## config.mk

```make
export PLATFORM = asap7
export DESIGN_NAME = svc_rv_trace_fifo
export DESIGN_NICKNAME = d
export VERILOG_FILES = /design/src/rtl/svc_rv_trace_fifo.sv
export SDC_FILE = /design/constraint.sdc
export NUM_CORES = 2
export LEC_CHECK = 0
export ABC_AREA = 0
export ABC_CLOCK_PERIOD_IN_PS = 750
export BUFFER_PORTS_ARGS = -buffer_cell BUFx2_ASAP7_75t_R
export CORE_MARGIN = 2
export CORE_UTILIZATION = 49
export CORNER = WC
export CTS_CLUSTER_DIAMETER = 30
export CTS_CLUSTER_SIZE = 24
export DETAILED_ROUTE_END_ITERATION = 10
export GPL_TIMING_DRIVEN = 0
export HOLD_SLACK_MARGIN = 3.0
export PLACE_DENSITY_LB_ADDON = 0.15
export SYNTH_ARGS = -nofsm -noshare
export SYNTH_HDL_FRONTEND = slang
export SYNTH_SLANG_ARGS = --single-unit
```

## constraint.sdc

```tcl
# times in ps, capacitances in fF
create_clock -name clk -period 750 [get_ports clk]
set_clock_uncertainty 15 [all_clocks]
set_input_delay 150 -clock clk [delete_from_list [all_inputs] [get_ports clk]]
set_output_delay 150 -clock clk [all_outputs]
set_load 2 [all_outputs]
```

## src/rtl/svc_rv_trace_fifo.sv

```systemverilog
// rtl/svc_rv_trace_fifo.sv - retirement trace FIFO for the svc_rv RVFI port
//
// Purpose: captures each retired instruction reported on the RVFI port into a
// first-word-fall-through FIFO and drains it through a valid/ready stream.
// Counts retirements lost to a full FIFO and stops capturing after a halt.
//
// Optional feature macro: SVC_RV_TRACE_ORDER_CHECK_EN
//   defined   - order continuity checker drives order_err
//   undefined - checker removed, order_err tied to 0
//
// Ports:
//   clk, rst_n         clock, asynchronous active-low reset
//   clear              synchronous clear of FIFO and status
//   rvfi_*             retirement record from the core
//   m_valid/m_ready    output stream handshake
//   m_*                payload of the entry at the head (0 when empty)
//   count              occupancy 0..DEPTH
//   dropped            saturating count of retirements lost while full
//   halted             sticky, set when a halt entry is accepted
//   order_err          sticky order-discontinuity flag
module svc_rv_trace_fifo #(
  parameter int DEPTH = 16,
  parameter int CW    = $clog2(DEPTH) + 1
) (
  input  logic          clk,
  input  logic          rst_n,
  input  logic          clear,
  input  logic          rvfi_valid,
  input  logic [63:0]   rvfi_order,
  input  logic [31:0]   rvfi_insn,
  input  logic [31:0]   rvfi_pc_rdata,
  input  logic [4:0]    rvfi_rd_addr,
  input  logic [31:0]   rvfi_rd_wdata,
  input  logic          rvfi_trap,
  input  logic          rvfi_halt,
  output logic          m_valid,
  input  logic          m_ready,
  output logic [63:0]   m_order,
  output logic [31:0]   m_insn,
  output logic [31:0]   m_pc,
  output logic [4:0]    m_rd_addr,
  output logic [31:0]   m_rd_wdata,
  output logic          m_trap,
  output logic          m_halt,
  output logic [CW-1:0] count,
  output logic [31:0]   dropped,
  output logic          halted,
  output logic          order_err
);

  localparam int AW = $clog2(DEPTH);
  localparam logic [CW-1:0] DEPTH_C = CW'(DEPTH);

  // Storage is deliberately not reset.
  logic [63:0] mem_order    [DEPTH];
  logic [31:0] mem_insn     [DEPTH];
  logic [31:0] mem_pc       [DEPTH];
  logic [4:0]  mem_rd_addr  [DEPTH];
  logic [31:0] mem_rd_wdata [DEPTH];
  logic        mem_trap     [DEPTH];
  logic        mem_halt     [DEPTH];

  logic [AW-1:0] wr_ptr_q, wr_ptr_d;
  logic [AW-1:0] rd_ptr_q, rd_ptr_d;
  logic [CW-1:0] count_q, count_d;
  logic [31:0]   dropped_q, dropped_d;
  logic          halted_q, halted_d;

  logic pop;
  logic push;
  logic drop;

  assign m_valid = (count_q != '0);

  // A clear cycle discards both sides of the FIFO traffic.
  assign pop  = m_valid && m_ready && !clear;
  // Full FIFO still accepts when the head leaves on the same edge.
  assign push = rvfi_valid && !clear && !halted_q && ((count_q != DEPTH_C) || pop);
  assign drop = rvfi_valid && !clear && !halted_q && !push;

  always_comb begin
    wr_ptr_d  = wr_ptr_q;
    rd_ptr_d  = rd_ptr_q;
    count_d   = count_q;
    dropped_d = dropped_q;
    halted_d  = halted_q;
    if (clear) begin
      wr_ptr_d  = '0;
      rd_ptr_d  = '0;
      count_d   = '0;
      dropped_d = '0;
      halted_d  = 1'b0;
    end else begin
      if (push) begin
        wr_ptr_d = wr_ptr_q + AW'(1);
      end
      if (pop) begin
        rd_ptr_d = rd_ptr_q + AW'(1);
      end
      if (push && !pop) begin
        count_d = count_q + CW'(1);
      end else if (pop && !push) begin
        count_d = count_q - CW'(1);
      end
      if (drop && (dropped_q != 32'hFFFF_FFFF)) begin
        dropped_d = dropped_q + 32'd1;
      end
      if (push && rvfi_halt) begin
        halted_d = 1'b1;
      end
    end
  end

  always_ff @(posedge clk or negedge rst_n) begin
    if (!rst_n) begin
      wr_ptr_q  <= '0;
      rd_ptr_q  <= '0;
      count_q   <= '0;
      dropped_q <= '0;
      halted_q  <= 1'b0;
    end else begin
      wr_ptr_q  <= wr_ptr_d;
      rd_ptr_q  <= rd_ptr_d;
      count_q   <= count_d;
      dropped_q <= dropped_d;
      halted_q  <= halted_d;
    end
  end

  always_ff @(posedge clk) begin
    if (push) begin
      mem_order[wr_ptr_q]    <= rvfi_order;
      mem_insn[wr_ptr_q]     <= rvfi_insn;
      mem_pc[wr_ptr_q]       <= rvfi_pc_rdata;
      mem_rd_addr[wr_ptr_q]  <= rvfi_rd_addr;
      mem_rd_wdata[wr_ptr_q] <= rvfi_rd_wdata;
      mem_trap[wr_ptr_q]     <= rvfi_trap;
      mem_halt[wr_ptr_q]     <= rvfi_halt;
    end
  end

  // Payload is forced to zero while empty so stale RAM never leaks out.
  assign m_order    = m_valid ? mem_order[rd_ptr_q]    : 64'd0;
  assign m_insn     = m_valid ? mem_insn[rd_ptr_q]     : 32'd0;
  assign m_pc       = m_valid ? mem_pc[rd_ptr_q]       : 32'd0;
  assign m_rd_addr  = m_valid ? mem_rd_addr[rd_ptr_q]  : 5'd0;
  assign m_rd_wdata = m_valid ? mem_rd_wdata[rd_ptr_q] : 32'd0;
  assign m_trap     = m_valid ? mem_trap[rd_ptr_q]     : 1'b0;
  assign m_halt     = m_valid ? mem_halt[rd_ptr_q]     : 1'b0;

  assign count   = count_q;
  assign dropped = dropped_q;
  assign halted  = halted_q;

`ifdef SVC_RV_TRACE_ORDER_CHECK_EN
  logic [63:0] last_order_q, last_order_d;
  logic        have_last_q, have_last_d;
  logic        order_err_q, order_err_d;
  logic        seen;

  // Dropped retirements still advance the expected order, so an overflow
  // is not misreported as a discontinuity.
  assign seen = rvfi_valid && !clear && !halted_q;

  always_comb begin
    last_order_d = last_order_q;
    have_last_d  = have_last_q;
    order_err_d  = order_err_q;
    if (clear) begin
      have_last_d = 1'b0;
      order_err_d = 1'b0;
    end else if (seen) begin
      if (have_last_q && (rvfi_order != (last_order_q + 64'd1))) begin
        order_err_d = 1'b1;
      end
      last_order_d = rvfi_order;
      have_last_d  = 1'b1;
    end
  end

  always_ff @(posedge clk or negedge rst_n) begin
    if (!rst_n) begin
      last_order_q <= '0;
      have_last_q  <= 1'b0;
      order_err_q  <= 1'b0;
    end else begin
      last_order_q <= last_order_d;
      have_last_q  <= have_last_d;
      order_err_q  <= order_err_d;
    end
  end

  assign order_err = order_err_q;
`else
  assign order_err = 1'b0;
`endif

endmodule

```

After elaboration in Yosys (flattened, before gate mapping)
Memories as Yosys holds them, arrays and structs flattened. Index checks and enable logic that the tools add are counted.

Memories kept: 7. Output and inout port bits: 207. Flip-flop bits (word level): 46. Logic and storage cells: 60. Bits in writable memories: 2672. Input bits: 172.

Add/sub/neg operators: 5. Multiplexer cells: 20. Equal/unequal tests: 2. Reductions and logical operators: 21.

Memory list: mem_order (depth 16, bits a word 64, rd ports 1, clocked after Yosys merged registers in 0, write ports 1, line 55) `logic [63:0] mem_order [DEPTH];`; mem_insn (depth 16, bits a word 32, rd ports 1, clocked after Yosys merged registers in 0, write ports 1, line 56) `logic [31:0] mem_insn [DEPTH];`; mem_pc (depth 16, bits a word 32, rd ports 1, clocked after Yosys merged registers in 0, write ports 1, line 57) `logic [31:0] mem_pc [DEPTH];`; mem_rd_wdata (depth 16, bits a word 32, rd ports 1, clocked after Yosys merged registers in 0, write ports 1, line 59) `logic [31:0] mem_rd_wdata [DEPTH];`; mem_rd_addr (depth 16, bits a word 5, rd ports 1, clocked after Yosys merged registers in 0, write ports 1, line 58) `logic [4:0] mem_rd_addr [DEPTH];`; mem_halt (depth 16, bits a word 1, rd ports 1, clocked after Yosys merged registers in 0, write ports 1, line 61) `logic mem_halt [DEPTH];`; +1 memories.

Operators by type and width (count): $mux W32 (5); $mux W64 (1); $add A32 B1 Y32 const B (1); $ne A32 B32 Y1 const B (1); $mux W5 (4); $mux W4 (4); $logic_and A1 B1 Y1 (10); $add A4 B1 Y4 const B (2); $reduce_bool A2 Y1 (4); $mux W1 (6); $add A5 B1 Y5 const B (1); $ne A5 B5 Y1 const B (1); $reduce_bool A5 Y1 (1); $sub A5 B1 Y5 const B (1); $logic_not A1 Y1 (4); $reduce_bool A3 Y1 (1); $logic_or A1 B1 Y1 (1).

Depth between registers and ports, before layout
Depth in word-level cells: 10. Gate-level depth with buffers: 11. Gate-level depth less buffers: 8.

Worst setup path after synthesis
Ideal clock, no wire load.

Path kind: input to register. Start: input clear. End: register count_q[3] (netlist: count[3]). Stages: 11. Arrival time: 589.2 ps. Library setup time: 34.9 ps. Path slack: 110.9 ps. Cell sequence: BUFx6f -> INVx3 -> AND3x1 -> BUFx3 -> AND3x1 -> BUFx2 -> FAx1 -> FAx1 -> AND4x1 -> AO21x1 -> AO21x1.

Cells in the longest elaborated chain, start to end: 7. Elaborated cells on any way between the ends: 13. Classes of those cells: 2 x mux; 11 x reduce/logical.

RTL lines: start, declared (line 27) `input logic clear,`; $logic_not A1 Y1 (line 76, 78); $logic_and A1 B1 Y1, on equally long branches (line 78, 76); $logic_and A1 B1 Y1 / $logic_or A1 B1 Y1 (equally long branches) (line 78) `assign push = rvfi_valid && !clear && !halted_q && ((count_q != DEPTH_C) || pop);`; $logic_and A1 B1 Y1 (line 78); $logic_and A1 B1 Y1 / $logic_not A1 Y1 (equally long branches) (line 100, 102); $mux W5 / $logic_and A1 B1 Y1 (equally long branches) (line 100, 102); $mux W5 / $reduce_bool A3 Y1 (equally long branches); end signal, assigned (line 124) `count_q <= count_d;`; end, declared (line 65) `logic [CW-1:0] count_q, count_d;`.

Parallel ways exist; a longest one is shown, timed or not. A chain may end at the register's enable or synchronous reset.

Worst setup path in the final report
Start: register rd_ptr_q[0]. End: output m_rd_addr[0].

Cells in the longest elaborated chain, start to end: 2.

RTL lines: start, declared (line 64) `logic [AW-1:0] rd_ptr_q, rd_ptr_d;`; start signal, assigned (line 123) `rd_ptr_q <= rd_ptr_d;`; $mem_v2 Z16 W5; $mux W5 (line 146) `assign m_rd_addr = m_valid ? mem_rd_addr[rd_ptr_q] : 5'd0;`; end, declared (line 41) `output logic [4:0] m_rd_addr,`.

Every way passes these cells.

==> summary.md <==
| Metric | Value |
|---|---|
| Area Growth Syn to Fin | 8.035% |
| Failing checks | setup timing |
| Worst setup SP type | flop |
| Leak | 25,650 nW |
| Worst path required time | 585 ps |
| Root Driver | BUFx16f |
| # IOs | 379 |
| Synth cell count leaders | DFFHQNx1 (2,672), AO21x1 (2,194), NOR2x1 (2,185) |
| Worst R2R Path Depth | 8 |
| Area of the multi-input gates | 874.2 um2 |
| Post-Syn Area | 0.001840 mm2 |
| Largest net degree at the start of global routing | 47 |
| Register area | 796.6 um2 |
| Share of post-route cells with drive strength above 1 | 26.41% |
| Finished Layout Cells | between 15,000 and 20,000 |
| R2r setup slk | 29 ps |
| GPL Wtd Cong | between 0.6 and 0.7 |
| Asr flop ratio synth | 1.692% |
| Final Hold Fails | 0 |
| Final antenna-violating net count | 0 |
| WL final | 59,960 um |
| Highest Clock Rate | 1078 MHz |
| Seq pwr share | 39.4% |
| R2R Path Start | count[0] |
| GR Overflow Total | 0 |
| Ant diodes | 0 |
| Die height | roughly 65 um |
| Final setup viols | 168 |
| Worst slew margin | roughly a quarter |
| Top Layer Used | M7 |
| Synth top area cells | DFFHQNx1 (42%), AO21x1 (10%), NOR2x1 (10%) |
| Clock power share | between 20 and 25% |
| Vias in the first global route | 114,000 |
| Unrepaired setup endpoints after global routing | yes |
| Die area | around 0.0043 mm2 |
| Pwr Density | 5789 mW/mm2 |
| Vias | 139,800 |
| Int Pwr | 7.798 mW |
| Die width | 65.28 um |
| Final slew viol count | 0 |
| Fillers | 20,300 |
| Critical path's top delay family | buffers and inverters |
| Num CTS Buffers | approximately 140 |
| Global-route wire length before repair | 80,520 um |
| Area of the core | 0.003733 mm2 |
| Synthesis Warnings | 1 |
| Initial DRC Count | 3,160 |
| Kind of critical path | flop to output port |
| Logic gate share of total power | 38.2% |
| Total GRT Usage | 15.98% |
| CTS tree | built |
| Dpl hpwl | 42,940 um |
| Post-synth top area share | a little over two fifths |
| M4 routed WL | 8100 um |
| R2r endpoint | mem_order[11][1] |
| Worst VDD drop | about 2.8 mV |
| Buf/Inv on CP | 5 |
| Worst skew pair latency | about 180 ps |
| Worst-Margin Slew | 239.4 ps |
| Hold slack final | 14.37 ps |
| CP Max Fanout | 12 |
| Rows | 226 |
| Sw Share | 32.03% |
| DR WL M3 | roughly 28,000 um |
| Sw Pwr | between 3 and 4 mW |
| Post-layout min period | 927.4 ps |
| Clock-pin slew on the worst setup and hold paths | 24 ps |
| Tcrit/Tclk final | 123.7% |
| Critical path's slowest cell | DFFASRHQNx1 |
| Overall power | 11.51 mW |
| Sequential share of the synthesized area | 43.29% |
| Flops & latches, synth | 2,718 |
| I/O Buffers | 376 |
| Drt wl/cell | 3.677 um |
| Placed Instances | 15,970 |
| Clk buf depth | 4 |
| Synth area leader | DFFHQNx1 |
| Max-cap violations | 0 |
| Critical path's largest stage delay | 124 ps |
| Most frequent cell after synthesis | DFFHQNx1 |
| Hold Path Class | primary input to asynchronous set/reset pin |
| M2 WL | 21,500 um |
| Initial Utilization | 49.29% |
| Syn avg cell area | 0.1238 um2 |
| Initial DRT Pass Iterations | 6 |
| Cell count after synthesis | 14,870 |
| Most used DFF post-synth | DFFHQNx1 |
| Worst Setup End Kind | output port |
| Avg Vias per Cell | 8.573 |
| Most frequent cell on the critical path | BUFx12f |
| Clk sinks | 2,718 |
| Nets | roughly 16,000 |
| DRC viols | 0 |
| Synth unique cells | 38 |
| Crit-path cells | BUFx6f > BUFx12f > BUFx10 > BUFx12f > NAND2x1 > OA211x2 > OR3x1 > AND3x1 > OA21x2 > BUFx2 |
| H-tree levels | 4 |
| CP arrival | 762 ps |
| Status | finished with violations |
| Setup TNS | -27,007 ps |
| Post-route setup slack | -177.4 ps |
[layout make-up]
type                            count  share of cell area (%)
Buffer                           1363                   6.574
Sequential cell                  2718                   40.07
Tie cell                           47                  0.1034
Clock inverter                      5                 0.06454
Clock buffer                      143                   2.973
Multi-Input combinational cell   9393                   43.97
Inverter                         1390                   3.063
Tap cell                          680                  0.9974
Timing Repair Buffer              565                   2.185
[routing by layer]
layer | vias to the layer above | track usage, %
M5 | 65 | 3.531
M6 | 8 | 0.06629
M3 | 10270 | 32.16
M2 | 78430 | 36.65
M4 | 938 | 5.508
M1 | 50070 | -
M7 | - | 0
[cells in the final DEF, fill, tap and decap left out, drive strengths merged]
master / synthesis / routed
CKINVDC: 0 / 2
TIEHI: 1 / 46
OA31: 1 / 1
TIELO: 1 / 1
DFFASRHQN: 46 / 46
OAI21: 12 / 12
OR5: 12 / 12
FA: 2 / 2
BUF: 1363 / 2071
NOR2: 2185 / 2185
DFFHQN: 2672 / 2672
OA211: 1347 / 1347
OR3: 688 / 688
AND5: 10 / 10
AOI21: 8 / 8
AND4: 16 / 16
OR4: 13 / 13
NAND2: 1847 / 1847
OR2: 6 / 6
AO31: 1 / 1
AND2: 8 / 8
AO22: 2 / 2
NOR3: 3 / 3
AO21: 2194 / 2194
INV: 1390 / 1393
AND3: 355 / 355
NAND3: 1 / 1
AOI221: 1 / 1
AO32: 2 / 2
OA21: 673 / 673
XNOR2: 4 / 4
AOI211: 2 / 2
[worst min-delay path, stage by stage]
cell    delay, ps
BUFx2          19
BUFx2          32
BUFx10         39
[metrics by stage]
step | setup slack, ps | instance area, um2 | util [%]
global route | -190.1 | 1988 | 53.25
detailed placement | -171.8 | 1889 | 50.61
finish | -177.4 | 1988 | 53.25
CTS | -177.1 | 1982 | 53.09
floorplan | 110.9 | 1842 | -
global placement | -175.0 | 1889 | 50.61
[power groups by stage]
stage	clock (mW)	combinational [mW]	sequential (mW)
2_1_floorplan	0	3.02	4.62
3_3_place_gp	0	4.06	4.65
3_5_place_dp	0	4.07	4.65
4_1_cts	2.56	4.30	4.54
5_1_grt	2.65	4.54	4.56
6_report	2.57	4.40	4.54
[state kept, by name, summed over array words and instances, names as in the netlist]
| register | count |
|---|---|
| dropped | 32 |
| halted | 1 |
| mem_insn | 512 |
| mem_rd_addr | 80 |
| wr_ptr_q | 4 |
| mem_halt | 16 |
| mem_order | 1024 |
| count | 5 |
| mem_pc | 512 |
| rd_ptr_q | 4 |
| mem_trap | 16 |
| mem_rd_wdata | 512 |
[logic make-up (layout without fill, tap and decap cells)]
| logic type | Yosys count | count (layout) | share of synthesized area, % |
|---|---|---|---|
| fa+ha+maj | 2 | 2 | 0.02218 |
| compound gates | 4243 | 4243 | 22.91 |
| other cells | 2 | 47 | 0.004754 |
| simple gates | 5144 | 5144 | 24.53 |
| flops | 2718 | 2718 | 43.29 |
| xor+xnor | 4 | 4 | 0.03486 |
| buf+inv | 2753 | 3466 | 9.208 |
[worst max path at each step]
stage / start / endpoint / slack, ps / cells past startpoint
floorplan: clear / count[3] / 111 / 11
global placement: rd_ptr_q[2] / m_pc[31] / -175 / 8
detailed placement: rd_ptr_q[2] / m_pc[31] / -172 / 8
CTS: rd_ptr_q[0] / m_order[6] / -177 / 9
global route: rd_ptr_q[0] / m_pc[31] / -190 / 9
finish: rd_ptr_q[0] / m_rd_addr[0] / -177 / 10
[repair_timing]
item | CTS | global route
setup endpoints to repair | 168 | 169
setup buffers | 7 | 1
gates resized for setup | 731 | 122
hold buffers | 165 | 2
pin swaps | 3 | 3
hold endpoints to repair | 946 | 13
gates cloned | 5 | 7
Note: power is estimated with default switching activity, not from simulation.
